## config.mk

```make
export PLATFORM = ihp-sg13g2
export DESIGN_NAME = his_bank_scheduler
export DESIGN_NICKNAME = d
export VERILOG_FILES = /design/src/rtl/his_bank_scheduler.sv
export SDC_FILE = /design/constraint.sdc
export NUM_CORES = 1
export LEC_CHECK = 0
export ABC_AREA = 0
export ABC_CLOCK_PERIOD_IN_PS = 1400
export BUFFER_PORTS_ARGS = -buffer_cell sg13g2_buf_1
export CORE_AREA = 22 22 119 122
export DETAILED_ROUTE_END_ITERATION = 8
export DIE_AREA = 0 0 141 144
export PLACE_DENSITY = 0.87
export SYNTH_ARGS = -nofsm -noshare
export SYNTH_HDL_FRONTEND = slang
export SYNTH_SLANG_ARGS = --single-unit
```

## constraint.sdc

```tcl
create_clock -name clk -period 1.4 [get_ports clk]
set_input_delay 0 -clock clk [delete_from_list [all_inputs] [get_ports clk]]
set_output_delay 0 -clock clk [all_outputs]
set_load 0.005 [all_outputs]
```

## src/rtl/his_bank_scheduler.sv

```systemverilog
// his_bank_scheduler
// Round-robin arbiter that funnels TDC timestamp requests onto the single
// write port of a ping-pong histogram RAM. It tracks input/pixel/acquisition
// position, swaps banks at frame end and hands the finished bank to readout.
// Optional feature macro: HIS_BANK_CLEAR_EN -- when defined, a CLEAR state
// sweeps zeros through the write bank after every handoff and after reset.
module his_bank_scheduler #(
    parameter int N_REQ     = 4,
    parameter int NB        = 8,
    parameter int DATA_NUM  = 2,
    parameter int PIXEL_NUM = 200,
    parameter int ACQ_NUM   = 33333
) (
    input  logic                         clk,
    input  logic                         res,
    input  logic [N_REQ-1:0]             req,
    input  logic [N_REQ*NB-1:0]          req_addr,
    output logic [N_REQ-1:0]             gnt,
    output logic                         ram_we,
    output logic                         ram_clr,
    output logic                         ram_bank,
    output logic [$clog2(PIXEL_NUM)-1:0] ram_pix,
    output logic [NB-1:0]                ram_bin,
    output logic                         rd_start,
    output logic                         rd_bank,
    input  logic                         rd_done,
    output logic                         frame_done,
    output logic                         stall
);

    localparam int RW = (N_REQ > 1)    ? $clog2(N_REQ)    : 1;
    localparam int IW = (DATA_NUM > 1) ? $clog2(DATA_NUM) : 1;
    localparam int PW = $clog2(PIXEL_NUM);
    localparam int AW = (ACQ_NUM > 1)  ? $clog2(ACQ_NUM)  : 1;

    localparam logic [RW-1:0] REQ_LAST = RW'(N_REQ - 1);
    localparam logic [IW-1:0] IN_LAST  = IW'(DATA_NUM - 1);
    localparam logic [PW-1:0] PIX_LAST = PW'(PIXEL_NUM - 1);
    localparam logic [AW-1:0] ACQ_LAST = AW'(ACQ_NUM - 1);

    typedef enum logic [1:0] {
        S_RUN   = 2'd0,
        S_WAIT  = 2'd1,
        S_CLEAR = 2'd2
    } state_t;

`ifdef HIS_BANK_CLEAR_EN
    localparam state_t ENTRY_STATE = S_CLEAR;
`else
    localparam state_t ENTRY_STATE = S_RUN;
`endif

    state_t          state;
    logic [RW-1:0]   rr_ptr;
    logic [IW-1:0]   input_cnt;
    logic [PW-1:0]   pixel_cnt;
    logic [AW-1:0]   acq_cnt;
    logic            wr_bank;
    logic            rd_busy;

`ifdef HIS_BANK_CLEAR_EN
    logic [NB-1:0]   clr_bin;
    logic [PW-1:0]   clr_pix;
    logic            clr_end;
`endif

    logic [NB-1:0]   addr_arr [N_REQ];
    logic            sel_any;
    logic [RW-1:0]   sel_idx;
    logic            grant_ok;
    logic            frame_end;
    logic            handoff;

    genvar gi;
    generate
        for (gi = 0; gi < N_REQ; gi++) begin : g_req
            assign addr_arr[gi] = req_addr[gi*NB +: NB];
            assign gnt[gi]      = grant_ok && (sel_idx == RW'(gi));
        end
    endgenerate

    // Round-robin search: first active requester at or after the pointer.
    always_comb begin
        int            cand;
        logic [RW-1:0] cand_idx;
        sel_any  = 1'b0;
        sel_idx  = '0;
        cand     = 0;
        cand_idx = '0;
        for (int k = 0; k < N_REQ; k++) begin
            cand     = (int'(rr_ptr) + k) % N_REQ;
            cand_idx = RW'(cand);
            if (!sel_any && req[cand_idx]) begin
                sel_any = 1'b1;
                sel_idx = cand_idx;
            end
        end
    end

    // A grant only leaves in RUN; reset suppresses it immediately.
    assign grant_ok  = (state == S_RUN) && sel_any && !res;
    assign frame_end = grant_ok && (input_cnt == IN_LAST) &&
                       (pixel_cnt == PIX_LAST) && (acq_cnt == ACQ_LAST);
    // Bank swap happens at frame end if readout is free (or frees now),
    // or later from WAIT when readout releases its bank.
    assign handoff   = (frame_end && (!rd_busy || rd_done)) ||
                       ((state == S_WAIT) && rd_done);
    assign stall     = (state == S_WAIT);

`ifndef HIS_BANK_CLEAR_EN
    assign ram_clr = 1'b0;
`endif

    // Scheduler FSM, position counters, bank bookkeeping and registered RAM strobes.
    always_ff @(posedge clk or posedge res) begin
        if (res) begin
            state      <= ENTRY_STATE;
            rr_ptr     <= '0;
            input_cnt  <= '0;
            pixel_cnt  <= '0;
            acq_cnt    <= '0;
            wr_bank    <= 1'b0;
            rd_busy    <= 1'b0;
            ram_we     <= 1'b0;
            ram_bank   <= 1'b0;
            ram_pix    <= '0;
            ram_bin    <= '0;
            rd_start   <= 1'b0;
            rd_bank    <= 1'b0;
            frame_done <= 1'b0;
`ifdef HIS_BANK_CLEAR_EN
            ram_clr    <= 1'b0;
            clr_bin    <= '0;
            clr_pix    <= '0;
            clr_end    <= 1'b0;
`endif
        end else begin
            ram_we     <= 1'b0;
            rd_start   <= 1'b0;
            frame_done <= 1'b0;
`ifdef HIS_BANK_CLEAR_EN
            ram_clr    <= 1'b0;
`endif

            // A fresh handoff keeps readout busy even if it releases now.
            if (handoff) begin
                rd_busy  <= 1'b1;
                rd_start <= 1'b1;
                rd_bank  <= wr_bank;
                wr_bank  <= ~wr_bank;
            end else if (rd_done) begin
                rd_busy  <= 1'b0;
            end

            case (state)
                S_RUN: begin
                    if (grant_ok) begin
                        ram_we   <= 1'b1;
                        ram_bin  <= addr_arr[sel_idx];
                        ram_pix  <= pixel_cnt;
                        ram_bank <= wr_bank;
                        rr_ptr   <= (sel_idx == REQ_LAST) ? '0 : sel_idx + 1'b1;

                        if (input_cnt == IN_LAST) begin
                            input_cnt <= '0;
                            if (pixel_cnt == PIX_LAST) begin
                                pixel_cnt <= '0;
                                if (acq_cnt == ACQ_LAST) acq_cnt <= '0;
                                else                     acq_cnt <= acq_cnt + 1'b1;
                            end else begin
                                pixel_cnt <= pixel_cnt + 1'b1;
                            end
                        end else begin
                            input_cnt <= input_cnt + 1'b1;
                        end

                        if (frame_end) begin
                            frame_done <= 1'b1;
                            state      <= handoff ? ENTRY_STATE : S_WAIT;
                        end
                    end
                end

                S_WAIT: begin
                    if (handoff) state <= ENTRY_STATE;
                end

`ifdef HIS_BANK_CLEAR_EN
                S_CLEAR: begin
                    // Bin is the fast index; one idle cycle after the last
                    // strobe keeps the first grant clear of the sweep.
                    if (!clr_end) begin
                        ram_clr  <= 1'b1;
                        ram_bank <= wr_bank;
                        ram_bin  <= clr_bin;
                        ram_pix  <= clr_pix;
                        if (clr_bin == {NB{1'b1}}) begin
                            clr_bin <= '0;
                            if (clr_pix == PIX_LAST) begin
                                clr_pix <= '0;
                                clr_end <= 1'b1;
                            end else begin
                                clr_pix <= clr_pix + 1'b1;
                            end
                        end else begin
                            clr_bin <= clr_bin + 1'b1;
                        end
                    end else begin
                        clr_end <= 1'b0;
                        state   <= S_RUN;
                    end
                end
`endif

                default: state <= S_RUN;
            endcase
        end
    end

endmodule

```

## ihp-sg13g2_excerpts/config.mk

```make
# Excerpt of ihp-sg13g2/config.mk
# The design's config.mk overrides what is set with ?=.
export DONT_USE_CELLS += \
sg13g2_lgcp_1 \
sg13g2_sighold \
sg13g2_slgcp_1 \
sg13g2_dfrbp_2
export IO_PLACER_V ?= Metal2
export IO_PLACER_H ?= Metal3
export CORE_MARGIN ?= 17.5
export PLACE_DENSITY ?= 0.65
export MIN_ROUTING_LAYER    ?= Metal2
export MAX_ROUTING_LAYER    ?= Metal5
```

## ihp-sg13g2_excerpts/tech.lef

```lef
# Excerpt of ihp-sg13g2/lef/sg13g2_tech.lef
LAYER Metal1
  TYPE ROUTING ;
  DIRECTION HORIZONTAL ;
  PITCH 0.42 ;
  WIDTH 0.16 ;
END Metal1
LAYER Metal2
  TYPE ROUTING ;
  DIRECTION VERTICAL ;
  PITCH 0.48 ;
  WIDTH 0.20 ;
END Metal2
LAYER Metal3
  TYPE ROUTING ;
  DIRECTION HORIZONTAL ;
  PITCH 0.42 ;
  WIDTH 0.20 ;
END Metal3
LAYER Metal4
  TYPE ROUTING ;
  DIRECTION VERTICAL ;
  PITCH 0.48 ;
  WIDTH 0.20 ;
END Metal4
LAYER Metal5
  TYPE ROUTING ;
  DIRECTION HORIZONTAL ;
  PITCH 0.42 ;
  WIDTH 0.20 ;
END Metal5
# Excerpt of ihp-sg13g2/lef/sg13g2_stdcell.lef
SITE CoreSite
  CLASS CORE ;
  SIZE 0.48 BY 3.78 ;
END CoreSite
```

## ihp-sg13g2_excerpts/setRC.tcl

```tcl
# Excerpt of ihp-sg13g2/setRC.tcl
# Resistance in kohm and capacitance in pF, per um of wire. Final timing uses extracted values instead.
set_layer_rc -layer Metal2 -resistance 2.53519E-03 -capacitance 1.69121E-04
set_layer_rc -layer Metal3 -resistance 1.54329E-03 -capacitance 1.82832E-04
set_layer_rc -layer Metal4 -resistance 6.31424E-04 -capacitance 1.66454E-04
set_layer_rc -layer Metal5 -resistance 6.84051E-04 -capacitance 8.57431E-05
set_wire_rc -signal -resistance 2.07259E-03 -capacitance 1.73072E-04
set_wire_rc -clock -resistance 2.48603E-03 -capacitance 1.44812E-04
```

## ihp-sg13g2_excerpts/cells.lib

```liberty
/* An excerpt, not the whole library; the values are those that the flow read. Cells: for some kinds
   of gate, the type with the most instances after synthesis of run 1. It also covers part of the
   worst setup path after synthesis of run 1. Some of that path's arcs have their delay table, with
   only the index points near the path's slews and loads. Of an arc's conditions, only those that
   set its delay on the path are kept. The other tables are samples, cut to their first index
   points. Everything else is left out. */
/* ihp-sg13g2/lib/sg13g2_stdcell_typ_1p20V_25C.lib */
library (sg13g2_stdcell_typ_1p20V_25C) {
  delay_model : table_lookup;
  capacitive_load_unit (1,pf);
  leakage_power_unit : "1pW";
  time_unit : "1ns";
  voltage_unit : "1V";
  nom_temperature : 25;
  nom_voltage : 1.2;
  operating_conditions (sg13g2_stdcell_typ_1p20V_25C) {
    process : 1;
    temperature : 25;
    voltage : 1.2;
  }
  power_lut_template (POWER_7x7ds1) {
    variable_1 : input_transition_time;
    variable_2 : total_output_net_capacitance;
  }
  lu_table_template (TIMING_DELAY_7x7ds1) {
    variable_1 : input_net_transition;
    variable_2 : total_output_net_capacitance;
  }
  power_lut_template (passive_POWER_7x1ds1) {
    variable_1 : input_transition_time;
  }
  cell (sg13g2_and2_1) {
    area : 9.072;
    cell_leakage_power : 137.61;
    pin (X) {
      direction : "output";
      function : "(A*B)";
      max_capacitance : 0.3;
    }
    pin (A) {
      direction : "input";
      capacitance : 0.00254256;
    }
    pin (B) {
      direction : "input";
      capacitance : 0.00253612;
    }
  }
  cell (sg13g2_and4_1) {
    area : 14.5152;
    pin (X) {
      direction : "output";
      function : "(A*B*C*D)";
      max_capacitance : 0.3;
      timing () {
        related_pin : "B";
        timing_sense : positive_unate;
        timing_type : combinational;
        cell_rise (TIMING_DELAY_7x7ds1) {
          index_1 ("0.0966, 0.174, 0.3294");
          index_2 ("0.001, 0.0234, 0.039");
          values ( \
            "0.157046, 0.240545, 0.285983", \
            "0.18056, 0.26552, 0.311143", \
            "0.217087, 0.304998, 0.350972" \
          );
        }
      }
    }
    pin (A) {
      direction : "input";
      capacitance : 0.00236977;
    }
    pin (B) {
      direction : "input";
      capacitance : 0.00249579;
    }
    pin (C) {
      direction : "input";
      capacitance : 0.00249119;
    }
    pin (D) {
      direction : "input";
      capacitance : 0.00249915;
    }
  }
  cell (sg13g2_dfrbpq_1) {
    area : 48.9888;
    cell_leakage_power : 510.516;
    pin (Q) {
      direction : "output";
      function : "IQ";
      max_capacitance : 0.3;
      timing () {
        related_pin : "CLK";
        timing_sense : non_unate;
        timing_type : rising_edge;
        cell_rise (TIMING_DELAY_7x7ds1) {
          index_1 ("0.0186, 0.0966");
          index_2 ("0.001, 0.0234");
          values ( \
            "0.156312, 0.221556", \
            "0.193883, 0.259702" \
          );
        }
      }
    }
    pin (CLK) {
      direction : "input";
      capacitance : 0.00276968;
      internal_power () {
        rise_power (passive_POWER_7x1ds1) {
          index_1 ("0.0186, 0.0966, 0.174");
          values ( \
            "0.0110468, 0.0106605, 0.0106869" \
          );
        }
      }
    }
    pin (D) {
      direction : "input";
      capacitance : 0.00141962;
    }
    pin (RESET_B) {
      direction : "input";
      capacitance : 0.00508666;
    }
    ff (IQ,IQN) {
      clear : "RESET_B'";
      clocked_on : "CLK";
      next_state : "D";
    }
  }
  cell (sg13g2_nand2_1) {
    area : 7.2576;
    cell_leakage_power : 81.2456;
    pin (Y) {
      direction : "output";
      function : "!(A*B)";
      max_capacitance : 0.3;
    }
    pin (A) {
      direction : "input";
      capacitance : 0.00288593;
    }
    pin (B) {
      direction : "input";
      capacitance : 0.00297812;
    }
  }
  cell (sg13g2_nand4_1) {
    area : 10.8864;
    pin (Y) {
      direction : "output";
      function : "!(A*B*C*D)";
      max_capacitance : 0.3;
      timing () {
        related_pin : "D";
        timing_sense : negative_unate;
        timing_type : combinational;
        cell_fall (TIMING_DELAY_7x7ds1) {
          index_1 ("0.0186, 0.0966");
          index_2 ("0.001, 0.0234");
          values ( \
            "0.0829563, 0.26089", \
            "0.108794, 0.289985" \
          );
        }
      }
    }
    pin (A) {
      direction : "input";
      capacitance : 0.00287103;
    }
    pin (B) {
      direction : "input";
      capacitance : 0.00301034;
    }
    pin (C) {
      direction : "input";
      capacitance : 0.00302907;
    }
    pin (D) {
      direction : "input";
      capacitance : 0.00299934;
    }
  }
  cell (sg13g2_nor4_2) {
    area : 21.7728;
    pin (Y) {
      direction : "output";
      function : "!(A+B+C+D)";
      max_capacitance : 0.6;
      timing () {
        related_pin : "D";
        timing_sense : negative_unate;
        timing_type : combinational;
        cell_rise (TIMING_DELAY_7x7ds1) {
          index_1 ("0.0966, 0.174, 0.3294");
          index_2 ("0.001, 0.0468");
          values ( \
            "0.0865372, 0.365531", \
            "0.10441, 0.392836", \
            "0.129409, 0.45039" \
          );
        }
      }
    }
    pin (A) {
      direction : "input";
      capacitance : 0.00575888;
    }
    pin (B) {
      direction : "input";
      capacitance : 0.00571716;
    }
    pin (C) {
      direction : "input";
      capacitance : 0.00567206;
    }
    pin (D) {
      direction : "input";
      capacitance : 0.00553397;
    }
  }
  cell (sg13g2_o21ai_1) {
    area : 9.072;
    cell_leakage_power : 126.64;
    pin (Y) {
      direction : "output";
      function : "!((A1+A2)*B1)";
      max_capacitance : 0.3;
      internal_power () {
        related_pin : "B1";
        rise_power (POWER_7x7ds1) {
          index_1 ("0.0186, 0.0966, 0.174");
          index_2 ("0.001, 0.0234");
          values ( \
            "0.00172614, 0.00224959", \
            "0.00156982, 0.00200902", \
            "0.00172095, 0.00186158" \
          );
        }
      }
    }
    pin (A1) {
      direction : "input";
      capacitance : 0.00337155;
    }
    pin (A2) {
      direction : "input";
      capacitance : 0.0033406;
    }
    pin (B1) {
      direction : "input";
      capacitance : 0.00320963;
    }
  }
  cell (sg13g2_xnor2_1) {
    area : 14.5152;
    pin (Y) {
      direction : "output";
      function : "!(A^B)";
      max_capacitance : 0.3;
      timing () {
        related_pin : "B";
        timing_sense : positive_unate;
        timing_type : combinational;
        when : "A";
        cell_fall (TIMING_DELAY_7x7ds1) {
          index_1 ("0.0966, 0.174");
          index_2 ("0.001, 0.0234, 0.039");
          values ( \
            "0.103958, 0.197621, 0.261463", \
            "0.124748, 0.219568, 0.283388" \
          );
        }
      }
    }
    pin (A) {
      direction : "input";
      capacitance : 0.00562179;
    }
    pin (B) {
      direction : "input";
      capacitance : 0.00508831;
    }
  }
}
```

The excerpt's cells in the synthesized netlist of run 1:

Cells by type
* dfrbpq_1: number 51, area 2498.4 µm²
* o21ai_1: number 34, area 308.4 µm²
* nand2_1: number 19, area 137.9 µm²
* and2_1: number 15, area 136.1 µm²
* xnor2_1: number 14, area 203.2 µm²
* nand4_1: number 9, area 98.0 µm²
* and4_1: number 5, area 72.6 µm²
* nor4_2: number 4, area 87.1 µm²
* other types (20): number 137, area 1456.9 µm²
* total: number 288, area 4998.6 µm²

Cell delays on the worst setup path before layout of run 1:

No wires, ideal clock.

* path type: reg2reg
* launch clock arrival: 0.0000 ns

Arc by arc
* dfrbpq_1: pins CLK to Q, transitions rise to rise, input slew 0.0000 ns, fanout 5, output load 0.0180 pF, arc delay 0.1966 ns, arrival at the output 0.1966 ns
* nand4_1: pins D to Y, transitions rise to fall, input slew 0.0822 ns, fanout 4, output load 0.0135 pF, arc delay 0.2052 ns, arrival at the output 0.4018 ns
* nor4_2: pins D to Y, transitions fall to rise, input slew 0.1857 ns, fanout 8, output load 0.0234 pF, arc delay 0.2486 ns, arrival at the output 0.6504 ns
* and4_1: pins B to X, transitions rise to rise, input slew 0.2663 ns, fanout 4, output load 0.0145 pF, arc delay 0.2546 ns, arrival at the output 0.9051 ns
* nand4_1: pins D to Y, transitions rise to fall, input slew 0.0864 ns, fanout 1, output load 0.0051 pF, arc delay 0.1382 ns, arrival at the output 1.0433 ns
* xnor2_1: pins B to Y, transitions fall to fall, input slew 0.1019 ns, fanout 1, output load 0.0014 pF, arc delay 0.1072 ns, arrival at the output 1.1505 ns

* arrival: 1.1505 ns
* data required time: 1.2775 ns
* setup slack: 0.1270 ns

==> results of run 1 <==
per-layer routing:
layer	up-vias	routed length, µm
Metal5	-	0
Metal4	0	455
Metal3	72	4670
Metal2	1131	5410
Metal1	1295	-
worst paths after layout:
check                                     endpoint  cells past startpoint  slack (ns)
setup / recovery           acq_cnt[14]$_DFFE_PP0P_                      6        0.02
hold / removal              ram_bin[4]$_DFFE_PP0P_                      4        0.07
setup reg to reg           acq_cnt[14]$_DFFE_PP0P_                      6        0.02
hold reg to reg            acq_cnt[14]$_DFFE_PP0P_                      1        0.30
max in group asynchronous  acq_cnt[12]$_DFFE_PP0P_                      4        0.86
min in group asynchronous   ram_pix[7]$_DFFE_PP0P_                      2        0.18
sequential cells by signal, indices dropped and copies added, names as in the netlist:
| signal | count |
|---|---|
| pixel_cnt | 8 |
| rd_bank | 1 |
| acq_cnt | 16 |
| state | 1 |
| ram_pix | 8 |
| input_cnt | 1 |
| frame_done | 1 |
| rd_start | 1 |
| wr_bank | 1 |
| rr_ptr | 2 |
| ram_we | 1 |
| ram_bank | 1 |
| ram_bin | 8 |
| rd_busy | 1 |
cells in the final DEF (no fill, tap or decap), drive strengths merged, types with 8 or more instances in the layout:
master	instances
a21oi	14
a221oi	10
and2	15
buf	120
dfrbpq	51
inv	16
mux2	10
nand2	19
nand3b	18
nand4	9
nor2b	8
o21ai	34
or3	8
xnor2	14
synth_stat cells:
cell type and n:
a21oi_1 14, nor2b_1 8, nor3_1 6, xnor2_1 14
and3_1 3, dfrbpq_1 51, a221oi_1 10, nand4_1 9
or2_1 4, a21o_1 1, nor4_2 4, nand3b_1 18
mux2_1 10, inv_1 11, xor2_1 4, buf_1 14
nand2_1 19, or4_1 2, and4_1 5, tielo 1
nand2b_1 7, or3_1 8, nand3_1 5, nor2_1 7
o21ai_1 34, and2_1 15, nor4_1 2, a22oi_1 2
area by class of cell:
cell class              count  area (µm²)  area share (%)
clock inverters             5        27.2           0.458
multi-input cells         211        2340            39.4
inverters                  11        59.9            1.01
tie cells                   1        7.26           0.122
flip-flops and latches     51        2500            42.1
repair buffers            112         878            14.8
clock buffers               9         131            2.20
through the flow:
stage / util (%) / instance area [µm²]
floorplan: - / 5000
global placement: 59.9 / 5680
detailed placement: 59.9 / 5680
CTS: 61.8 / 5860
global route: 62.7 / 5940
finish: 62.7 / 5940
repair_timing:
| action | CTS | global route |
|---|---|---|
| resized for setup | 2 | 5 |
| pin swaps | 0 | 5 |
| endpoints found under the setup margin | 2 | 26 |
| setup buffers | 0 | 9 |
| hold buffers | 1 | 0 |
| gates cloned | 0 | 0 |
| endpoints found under the hold margin | 1 | 0 |
critical path, delay by kind of cell, from the launching register on:
family | cells | cell delay (ns)
XOR/XNOR | 1 | 0.11
buffers and inverters | 1 | 0.12
flip-flops | 1 | 0.22
AND/OR/NAND/NOR | 4 | 0.80
power by group through the flow:
stage | sequential [mW] | combinational [mW] | clock (mW)
3_3_place_gp | 2.52 | 0.849 | 0
4_1_cts | 2.51 | 0.899 | 0.574
2_1_floorplan | 2.52 | 0.514 | 0
6_report | 2.51 | 0.907 | 0.559
3_5_place_dp | 2.54 | 0.887 | 0
5_1_grt | 2.54 | 0.998 | 0.625
kinds of logic after synthesis:
family / Yosys count / synth area share (%)
AO/OA/AOI/OAI: 61 / 12.3
XOR/XNOR: 18 / 5.23
buffers and inverters: 25 / 3.23
flip-flops: 51 / 50.0
multiplexers: 10 / 3.63
other: 1 / 0.145
AND/OR/NAND/NOR: 122 / 25.5
==> summary.txt, run 1 <==
Outcome
  – Status: complete, no violations

Synthesis
  – YS warnings: 1
  – Register bit total from synthesis: between 50 and 60
  – Post-Syn Area per Cell: between 15 and 20 µm²
  – Top cells by area, synth: dfrbpq_1 (50%), o21ai_1 (6.2%), nand3b_1 (4.6%), xnor2_1 (4.1%), mux2_1 (3.6%)
  – Mapped Area: 5000 µm²
  – Post-Syn Instances: between 200 and 300
  – Number of distinct library cells after synthesis: 28
  – Yosys top cell area share: 50.0%
  – Synth area leader: dfrbpq_1
  – Syn Nets: approximately 330
  – Post-synthesis sequential area ratio: around half

Critical path
  – CP Class: flop to flop
  – Most used cell, CP: nand4_1
  – CP Launch Type: flop
  – Worst endpoint required time: roughly 1.5 ns
  – Slowest CP cell: nor4_2
  – Critical-path maximum fanout: 4
  – Critical Path, Cell by Cell: nand4_1 -> nor4_2 -> buf_1 -> and4_1 -> nand4_1 -> xnor2_1
  – Critical path's largest stage delay: between 0.2 and 0.25 ns
  – Crit. Startpoint: pixel_cnt[2]$_DFFE_PP0P_
  – R2R Path Start: pixel_cnt[2]$_DFFE_PP0P_
  – Critical path arrival: between 1 and 1.5 ns
  – CP Capture Type: flop

Finish
  – Layout Cells excl Fill: 400
  – Nets: ~440
  – Area Growth Syn to Fin: 18.9%
  – Share of layout cells above drive strength 1: under 10%
  – Antenna cells: 0
  – # fillers: slightly below 500

Die
  – Initial core utilization: a little over half
  – FP Rows: 26
  – Horiz. Die Dim: between 100 and 150 µm
  – Tapcells: 0
  – Die area: 20300 µm²
  – Die Ht: ~140 µm
  – Core Region: approximately 9500 µm²
  – I/O Pins: between 60 and 70

STA
  – Setup TNS: 0 ns
  – FMAX: roughly 0.73 GHz
  – Actual slew at the worst max-slew pin: ~0.39 ns
  – Number of setup violations in the final report: 0
  – Pins over their fanout limit: 0
  – Minimum clock period: about 1.4 ns
  – Fin. Hold Viols: 0
  – Pins Over Slew Limit: 0
  – PnR worst setup slack: between 0.02 and 0.025 ns
  – Slew Limit Headroom: between 80% and 90%
  – Period utilization: 98.3%
  – Worst clock skew: roughly 0.005 ns
  – Final hold slack: between 0.06 and 0.07 ns

Power and ir drop
  – Clock power share: 14.0%
  – Leakage: between 200 and 300 nW
  – Worst vdd ir: 0.00858 V
  – Switching share of power: 23.1%
  – Overall Power: approximately 4.0 mW
  – Int Power: roughly 3 mW
  – Gate power share: a little under a quarter
  – PwrDens: between 600 and 700 nW/µm²
  – Sw power: 920 µW
  – Seq pwr share: a little over three fifths

Global routing
  – Routing usage on Metal2: 18.0%
  – Grt Metal4 use: 0%
  – Vias in the first global route: 2494
  – GRT Overall Usage: 7.05%
  – GRT busiest layer: Metal2
  – Largest net degree at the start of global routing: 9
  – First-pass GRT wire length: between 15000 and 20000 µm
  – GRT Residual Overflow: 0
  – Metal3 GRT Util: 10.9%
  – Initial antenna violation count: 0

Clock network
  – Worst-skew pair later-pin latency: approximately 0.23 ns
  – CTS tree: built
  – CTS Buf Count: 9
  – TritonCTS Sinks: about 50
  – CTS root buffer: buf_4
  – H-tree depth: 3
  – Clock transition at the registers of the reported paths: around 0.050 ns
  – CTS Buffer Depth: 2

Drt
  – Via count: ~2500
  – Antenna Nets Post-Route: 0
  – Wire per inst: 26.3 µm
  – DRT iter0 DRCs: 180
  – First-pass detailed-route iteration total: 4
  – Routed WL: about 11000 µm
  – Via density: around 6.2
  – Post-route DRC violation count: 0

Place
  – I/O Buffers: between 60 and 70
  – Pre-CTS setup slack: around 0.034 ns
  – Cells after DPL: 376
  – Final GP Congestion: between 0.5 and 0.6
  – Placed wire-length estimate: between 8000 and 9000 µm

Run
  – Max-cap violations: 0

Worst hold path
  – Hold/Removal Path Class: input pin to flop
  – Hold path start: req_addr[28]
Power figures use the tool's default switching activity.
==> run 2, diff against run 1 <==
Settings changed: ABC_AREA 0 to 1, CORE_AREA 22 22 119 122 to 22 22 121 124, DIE_AREA 0 0 141 144 to 0 0 143 146, PLACE_DENSITY 0.87 to 0.86.
==> run 2 against run 1 <==
The run now ends with setup timing unresolved. Utilization rose by 3.6 points. Clock power down 0.7%. Via count rose by 14%. Largest power group unchanged. First-iteration DRC count shrank 32%. Worst setup slack worse by 0.089 ns. Final area increased by 8.4%. Global-route usage down 0.39 points. Die area up 2.8%. Count of clock-buffer cells in the layout did not move. Synthesized area is 3.8% higher.
==> summary.txt, run 2 <==
Finish
  – Commonest cells after routing, fill and taps aside: buf_1 (98), nand2_1 (52), dfrbpq_1 (49)
  – Area Growth Syn to Fin: 24.1%
  – Nets: 522 (+20%)
  – Post-route cell area: 6440 µm² (+8.4%)
  – Antenna cells: 0 (unchanged)
  – Commonest non-fill, non-tap cell in the layout: buf_1
  – Share of layout cells above drive strength 1: 20.4% (+13 points)
  – Most flops, register: acq_cnt
  – Largest register FFs: 16 (unchanged)
  – Layout Cells excl Fill: 486 (+22%)

Clock network
  – CTS Buffer Depth: 2 (unchanged)
  – CTS tree: built
  – CTS Buf Count: 9 (unchanged)
  – TritonCTS Sinks: 51 (unchanged)
  – CTS root buffer: buf_4
  – H-tree depth: 3 (unchanged)
  – Clock transition at the registers of the reported paths: 0.05 ns (about the same)
  – Worst-skew pair later-pin latency: 0.23 ns (about the same)

STA
  – Pins over their fanout limit: 0 (unchanged)
  – Worst clock skew: 0.00646 ns (+0.00136 ns)
  – Actual slew at the worst max-slew pin: 0.233 ns (-0.154 ns)
  – Period utilization: 105% (+6.4 points)
  – PnR worst setup slack: -0.0648 ns (-0.0891 ns)
  – Pins Over Slew Limit: 0 (unchanged)
  – Fin. Hold Viols: 0 (unchanged)
  – Number of setup violations in the final report: 15 (+15)
  – FMAX: 0.683 GHz (-6.1%)
  – Setup TNS: -0.599 ns (-0.599 ns)
  – RSZ-0062 raised after global routing: yes
  – Minimum clock period: 1.46 ns (+0.0891 ns)
  – Slew Limit Headroom: 90.7% (+6.1 points)

Global routing
  – Initial antenna violation count: 0 (unchanged)
  – GRT Residual Overflow: 0 (unchanged)
  – Vias in the first global route: 2613 (+4.8%)
  – GRT Overall Usage: 6.66% (-0.39 points)
  – First-pass GRT wire length: 15800 µm (-1.4%)
  – Largest net degree at the start of global routing: 9 (unchanged)

Drt
  – Via count: 2851 (+14%)
  – Uppermost layer routed: Metal4
  – First-pass detailed-route iteration total: 4 (unchanged)
  – Wire per inst: 23.2 µm (-12%)
  – Routed wl Metal4: 461 µm (+1.3%)
  – DRT iter0 DRCs: 122 (-32%)
  – DR WL Metal3: 4790 µm (+2.5%)
  – Antenna Nets Post-Route: 0 (unchanged)
  – Metal2 wire length: 6020 µm (+11%)
  – Via density: 5.87 (-6.1%)
  – Routed WL: 11300 µm (+7.0%)
  – Post-route DRC violation count: 0 (unchanged)

Synthesis
  – Ys flop type: dfrbpq_1
  – Post-Syn Instances: 358 (+24%)
  – Synth area leader: dfrbpq_1
  – Yosys top cell area share: 48.1% (-1.9 points)
  – Top-count cell post-synth: nand2_1
  – Number of distinct library cells after synthesis: 29 (+3.6%)
  – Post-synth top cells: nand2_1 (66), dfrbpq_1 (51), nand3_1 (38)
  – YS warnings: 1 (unchanged)
  – Post-Syn Area per Cell: 14.5 µm² (-16%)
  – Register bit total from synthesis: 51 (unchanged)
  – Top cells by area, synth: dfrbpq_1 (48%), nand2_1 (9.2%), nand3_1 (6.6%), nor2_1 (4.6%), nor2b_1 (3.8%)
  – Mapped Area: 5190 µm² (+3.8%)
  – Post-synthesis sequential area ratio: 48.1% (-1.9 points)
  – Syn Nets: 397 (+21%)

Power and ir drop
  – Leakage: 246 nW (-1.6%)
  – PwrDens: 879 nW/µm² (+31%)
  – Overall Power: 5.67 mW (+42%)
  – Worst vdd ir: 0.0173 V (+100%)

Critical path
  – CP Capture Type: flop
  – CP Class: flop to flop
  – Critical-path maximum fanout: 7 (+3)
  – Critical Path, Cell by Cell: buf_8 -> xor2_1 -> nor2_2 -> nor2_2 -> nand2_2 -> nand3_1 -> nand2_2 -> buf_8 -> nor2_2 -> nand2_1 -> nand3_1 -> nor2b_1 -> nor2b_1
  – Critical path arrival: 1.57 ns (+0.08 ns)
  – Critical path's largest stage delay: 0.23 ns (about the same)
  – CP Launch Type: flop
  – Most used cell, CP: nor2_2
  – Crit. Startpoint: rr_ptr[0]$_DFFE_PP0P_
  – Flop-to-flop setup slack: -0.06 ns (-0.09 ns)
  – Slowest CP cell: dfrbpq_2
  – Worst endpoint required time: 1.51 ns (about the same)
  – R2R depth: 13 (+7)
  – R2R Path Start: rr_ptr[0]$_DFFE_PP0P_

Place
  – I/O Buffers: 64 (unchanged)
  – Final GP Congestion: 0.555 (-6.5%)
  – Area post-placement: 5830 µm² (+2.6%)
  – Pre-CTS setup slack: -0.0733 ns (-0.108 ns)
  – Cells after DPL: 446 (+19%)
  – Placed wire-length estimate: 8250 µm (-3.4%)

Die
  – Core Region: 9720 µm² (+2.5%)
  – Initial core utilization: 53.4% (+0.70 points)
  – Die area: 20900 µm² (+2.8%)
  – Tapcells: 0 (unchanged)
  – FP Rows: 26 (unchanged)
  – Die Ht: 146 µm (+1.4%)
  – I/O Pins: 66 (unchanged)
  – Horiz. Die Dim: 143 µm (+1.4%)

Worst hold path
  – Hold path start: req_addr[26]
  – Hold/Removal Path Class: input pin to flop
  – Hold Crit Depth: 5 (+1)

Run
  – Max-cap violations: 0 (unchanged)

Outcome
  – Status: finished with violations
  – Failing checks: setup timing
[run 2: cell count changes in the layout (fill, tap and decap cells not counted), sizes merged, moves of 14 or more]
cell,delta
o21ai,-19
nand3b,-17
nor2b,+16
nand3,+33
inv,+22
nor2,+36
nand2,+60
and2,-14
[run 2: routing by layer]
layer,GRT usage (%),vias to the layer above
Metal1,-,1452
Metal2,17.1,1314
Metal3,10.3,85
Metal4,0,0
Metal5,0,-
[run 2: area by class of cell]
| type | instances | area, µm² |
|---|---|---|
| sequential | 51 | 2500 |
| clock inverter | 5 | 27.2 |
| timing repair buffer | 124 | 1050 |
| tie | 1 | 7.26 |
| multi-input combinational | 263 | 2530 |
| fill | 461 | 3270 |
| clock buffer | 9 | 131 |
| inverter | 33 | 191 |
[run 2: path summary, 6_finish.rpt]
check | endpoint
min in group asynchronous | rd_bank$_DFFE_PP0P_
max in group asynchronous | acq_cnt[15]$_DFFE_PP0P_
setup reg to reg | ram_bin[1]$_DFFE_PP0P_
hold reg to reg | pixel_cnt[2]$_DFFE_PP0P_
setup / recovery | ram_bin[1]$_DFFE_PP0P_
hold / removal | ram_bin[2]$_DFFE_PP0P_
[run 2: stage by stage]
step           hold WS [ns]  utilization (%)
6_report             0.0501             66.3
5_1_grt              0.0480             66.3
4_1_cts              0.0362             62.9
3_5_place_dp          0.165             60.0
3_3_place_gp          0.157             60.0
2_1_floorplan        0.0738                -
[run 2: cell families (layout without fill, tap and decap cells)]
kind of cell    count (synthesis)  after routing  share of synthesized area, %
xor+xnor                       11             11                          3.08
buf+inv                        43            171                          5.73
flops                          51             51                          48.1
other cells                     1              1                         0.140
simple gates                  221            221                          37.3
mux                             1              1                         0.350
compound gates                 30             30                          5.24
[run 2: critical path, delay by kind of cell, from the launching register on]
family | cells | cell delay [ns]
AND/OR/NAND/NOR | 10 | 0.79
flip-flops | 1 | 0.23
buffers and inverters | 2 | 0.18
XOR/XNOR | 1 | 0.16
[run 2: timing repair]
| action | in CTS | in global routing |
|---|---|---|
| setup endpoints to repair | 20 | 35 |
| setup buffers | 7 | 18 |
| hold endpoints to repair | 1 | 0 |
| pin swaps | 4 | 22 |
| hold buffers | 1 | 0 |
| resized for setup | 12 | 42 |
[run 2: power breakdown]
group | internal (mW) | total (mW) | switching [mW]
clock network | 0.248 | 0.555 | 0.307
registers | 2.48 | 2.63 | 0.151
logic | 1.09 | 2.48 | 1.39
total | 3.81 | 5.67 | 1.85
==> run 3, diff against run 2 <==
--- a/config.mk
+++ b/config.mk
@@ -10,4 +10,5 @@
 export BUFFER_PORTS_ARGS = -buffer_cell sg13g2_buf_1
 export CORE_AREA = 22 22 121 124
+export CTS_CLUSTER_SIZE = 6
 export DETAILED_ROUTE_END_ITERATION = 8
 export DIE_AREA = 0 0 143 146
==> constraint.sdc (replaced) <==
create_clock -name clk -period 1.4 [get_ports clk]
set_input_delay 0.35 -clock clk [delete_from_list [all_inputs] [get_ports clk]]
set_output_delay 0.35 -clock clk [all_outputs]
set_load 0.005 [all_outputs]
==> run 3 against run 2 <==
The run still ends with setup timing unresolved. Fmax shrank 14%. Clock skew shrank 0.00051 ns. Global-route usage grew 0.22 points. Critical path depth is the same. Count of clock-buffer cells in the layout is the same. Sequential power is essentially flat. Worst setup slack lost 0.23 ns. Utilization is essentially flat. Wire length shrank 3.0%. Power shrank 2.5%. Sequential share of layout area is essentially flat. Combinational power shrank 6%.
==> summary.txt, run 3 (synthesis gave the netlist of run 2 again) <==
Finish
  – Most flops, register: acq_cnt
  – Largest register FFs: 16 (unchanged)
  – Antenna cells: 0 (unchanged)
  – Commonest non-fill, non-tap cell in the layout: buf_1
  – Share of layout cells above drive strength 1: 19.1% (-1.3 points)
  – Layout Cells excl Fill: 493 (+1.4%)
  – Commonest cells after routing, fill and taps aside: buf_1 (109), nand2_1 (52), dfrbpq_1 (50)
  – Area Growth Syn to Fin: 24.2% (about the same)
  – Nets: 529 (+1.3%)

Critical path
  – CP Class: flop to output port
  – Worst endpoint required time: 1.05 ns (-0.46 ns)
  – Crit. Startpoint: rr_ptr[0]$_DFFE_PP0P_
  – CP Launch Type: flop
  – RR Endpoint: ram_bin[7]$_DFFE_PP0P_
  – R2R Path Start: rr_ptr[0]$_DFFE_PP0P_
  – Critical path arrival: 1.35 ns (-0.22 ns)
  – End of the critical path: gnt[1]
  – CP Capture Type: output port
  – Flop-to-flop setup slack: -0.15 ns (-0.09 ns)
  – R2R depth: 15 (+2)
  – Critical-path maximum fanout: 7 (unchanged)

Die
  – FP Rows: 26 (unchanged)
  – I/O Pins: 66 (unchanged)
  – Horiz. Die Dim: 143 µm (unchanged)
  – Die area: 20900 µm² (unchanged)
  – Initial core utilization: 53.4% (unchanged)
  – Core Region: 9720 µm² (unchanged)
  – Tapcells: 0 (unchanged)
  – Die Ht: 146 µm (unchanged)

Clock network
  – CTS Buf Count: 9 (unchanged)
  – Worst-skew pair later-pin latency: 0.23 ns (about the same)
  – TritonCTS Sinks: 51 (unchanged)
  – CTS Buffer Depth: 2 (unchanged)
  – H-tree depth: 3 (unchanged)
  – Clock transition at the registers of the reported paths: 0.05 ns (about the same)
  – CTS tree: built
  – Hold buffers post-CTS: 0 (-1)
  – CTS root buffer: buf_4

Drt
  – Via density: 5.72 (-2.5%)
  – Post-route DRC violation count: 0 (unchanged)
  – Metal2 wire length: 5950 µm (-1.2%)
  – Via count: 2820 (-1.1%)
  – DRT iter0 DRCs: 170 (+39%)
  – First-pass detailed-route iteration total: 4 (unchanged)
  – Routed WL: 10900 µm (-3.0%)
  – DR WL Metal3: 4610 µm (-3.7%)
  – Wire per inst: 22.2 µm (-4.4%)
  – Routed wl Metal4: 349 µm (-24%)
  – Antenna Nets Post-Route: 0 (unchanged)

Place
  – Final GP Congestion: 0.559 (+0.70%)
  – Placed wire-length estimate: 8650 µm (+4.8%)
  – Cells after DPL: 466 (+4.5%)
  – Pre-CTS setup slack: -0.216 ns (-0.142 ns)
  – I/O Buffers: 64 (unchanged)

Worst hold path
  – Hold/Removal Path Class: input pin to flop

Run
  – Max-cap violations: 0 (unchanged)

STA
  – Pins over their fanout limit: 0 (unchanged)
  – FMAX: 0.590 GHz (-14%)
  – Slew Limit Headroom: 89.7% (-0.96 points)
  – Minimum clock period: 1.70 ns (+0.231 ns)
  – PnR worst setup slack: -0.296 ns (-0.231 ns)
  – Pins Over Slew Limit: 0 (unchanged)
  – RSZ-0062 raised after global routing: yes
  – Actual slew at the worst max-slew pin: 0.257 ns (+0.0240 ns)
  – Worst clock skew: 0.00595 ns (-0.000507 ns)
  – Setup TNS: -2.22 ns (-1.62 ns)
  – Period utilization: 121% (+17 points)
  – Fin. Hold Viols: 0 (unchanged)
  – Number of setup violations in the final report: 23 (+8)

Power and ir drop
  – Sw power: 1.81 mW (-2.1%)
  – Seq pwr share: 47.4% (+1.0 points)
  – Gate power share: 42.3% (-1.6 points)
  – Clock power share: 10.2% (+0.4 points)
  – Switching share of power: 32.8% (+0.14 points)
  – Int Power: 3.71 mW (-2.7%)
  – Leakage: 247 nW (+0.17%)
  – Worst vdd ir: 0.00895 V (-48%)
  – PwrDens: 857 nW/µm² (-2.6%)

Outcome
  – Status: finished with violations
  – Failing checks: setup timing

Global routing
  – GRT Overall Usage: 6.89% (+0.22 points)
  – GRT Residual Overflow: 0 (unchanged)
  – First-pass GRT wire length: 16700 µm (+5.9%)
  – Vias in the first global route: 2668 (+2.1%)
  – Largest net degree at the start of global routing: 9 (unchanged)
  – Initial antenna violation count: 0 (unchanged)
==> run 3: changes by cell type in the layout (fill, tap and decap cells not counted), sizes merged <==
cell / change
buf: +8
dlygate4sd3: -1
==> run 3: layout make-up <==
type / count / area, µm²
repair buffers: 131 / 1090
tie cells: 1 / 7.26
fillers: 461 / 3270
inverters: 33 / 192
clock buffers: 9 / 131
clock inverters: 5 / 27.2
flip-flops and latches: 51 / 2500
multi-input cells: 263 / 2500
==> run 3: how the worst min path moves through the flow <==
stage          depth (start not counted)                      end                    start  slack [ns]
2_1_floorplan                          1  acq_cnt[15]$_DFFE_PP0P_  acq_cnt[15]$_DFFE_PP0P_        0.26
3_3_place_gp                           2      rd_bank$_DFFE_PP0P_      rd_bank$_DFFE_PP0P_        0.27
3_5_place_dp                           1    input_cnt$_DFFE_PP0P_    input_cnt$_DFFE_PP0P_        0.28
4_1_cts                                2      rd_busy$_DFFE_PP0P_                  rd_done        0.27
5_1_grt                                2      rd_busy$_DFFE_PP0P_                  rd_done        0.26
6_report                               2      rd_busy$_DFFE_PP0P_                  rd_done        0.28
==> run 3: timing repair <==
item | CTS | global route
setup buffers | 0 | 13
pin swaps | 4 | 14
gates resized for setup | 12 | 29
setup endpoints to repair | 28 | 40
==> run 3: stage by stage <==
stage / instance area, µm² / power, mW / hold WS, ns / util (%)
2_1_floorplan: 5230 / 4.03 / 0.260 / -
3_3_place_gp: 6020 / 4.63 / 0.273 / 61.9
3_5_place_dp: 6020 / 4.73 / 0.276 / 61.9
4_1_cts: 6220 / 5.35 / 0.271 / 64.0
5_1_grt: 6440 / 5.84 / 0.260 / 66.3
6_report: 6440 / 5.52 / 0.276 / 66.3
==> run 3: power by group through the flow <==
| stage | clock network, mW | registers (mW) | logic, mW |
|---|---|---|---|
| 2_1_floorplan | 0 | 2.62 | 1.41 |
| 3_3_place_gp | 0 | 2.63 | 2.00 |
| 3_5_place_dp | 0 | 2.64 | 2.09 |
| 4_1_cts | 0.570 | 2.62 | 2.16 |
| 5_1_grt | 0.627 | 2.64 | 2.57 |
| 6_report | 0.566 | 2.62 | 2.34 |
==> run 3: routing by layer <==
metal   vias to the layer above  part of all wire, %  global-route usage, %
Metal3                       80                   42                   10.1
Metal5                        -                 0.22                      0
Metal4                        6                  3.2                      0
Metal1                     1466                    -                      -
Metal2                     1268                   54                   18.3
==> run 3: worst max-delay path: stages, from the launching register on <==
cell and delay (ns):
dfrbpq_2 0.23, buf_8 0.10, nand2_2 0.05, nand2_2 0.07, inv_2 0.04, nand2_2 0.06, nor2_2 0.07, nand2_2 0.05
nand3_1 0.05, nand2_2 0.11, nor2_2 0.10, nand2_2 0.08, inv_2 0.03, buf_2 0.07
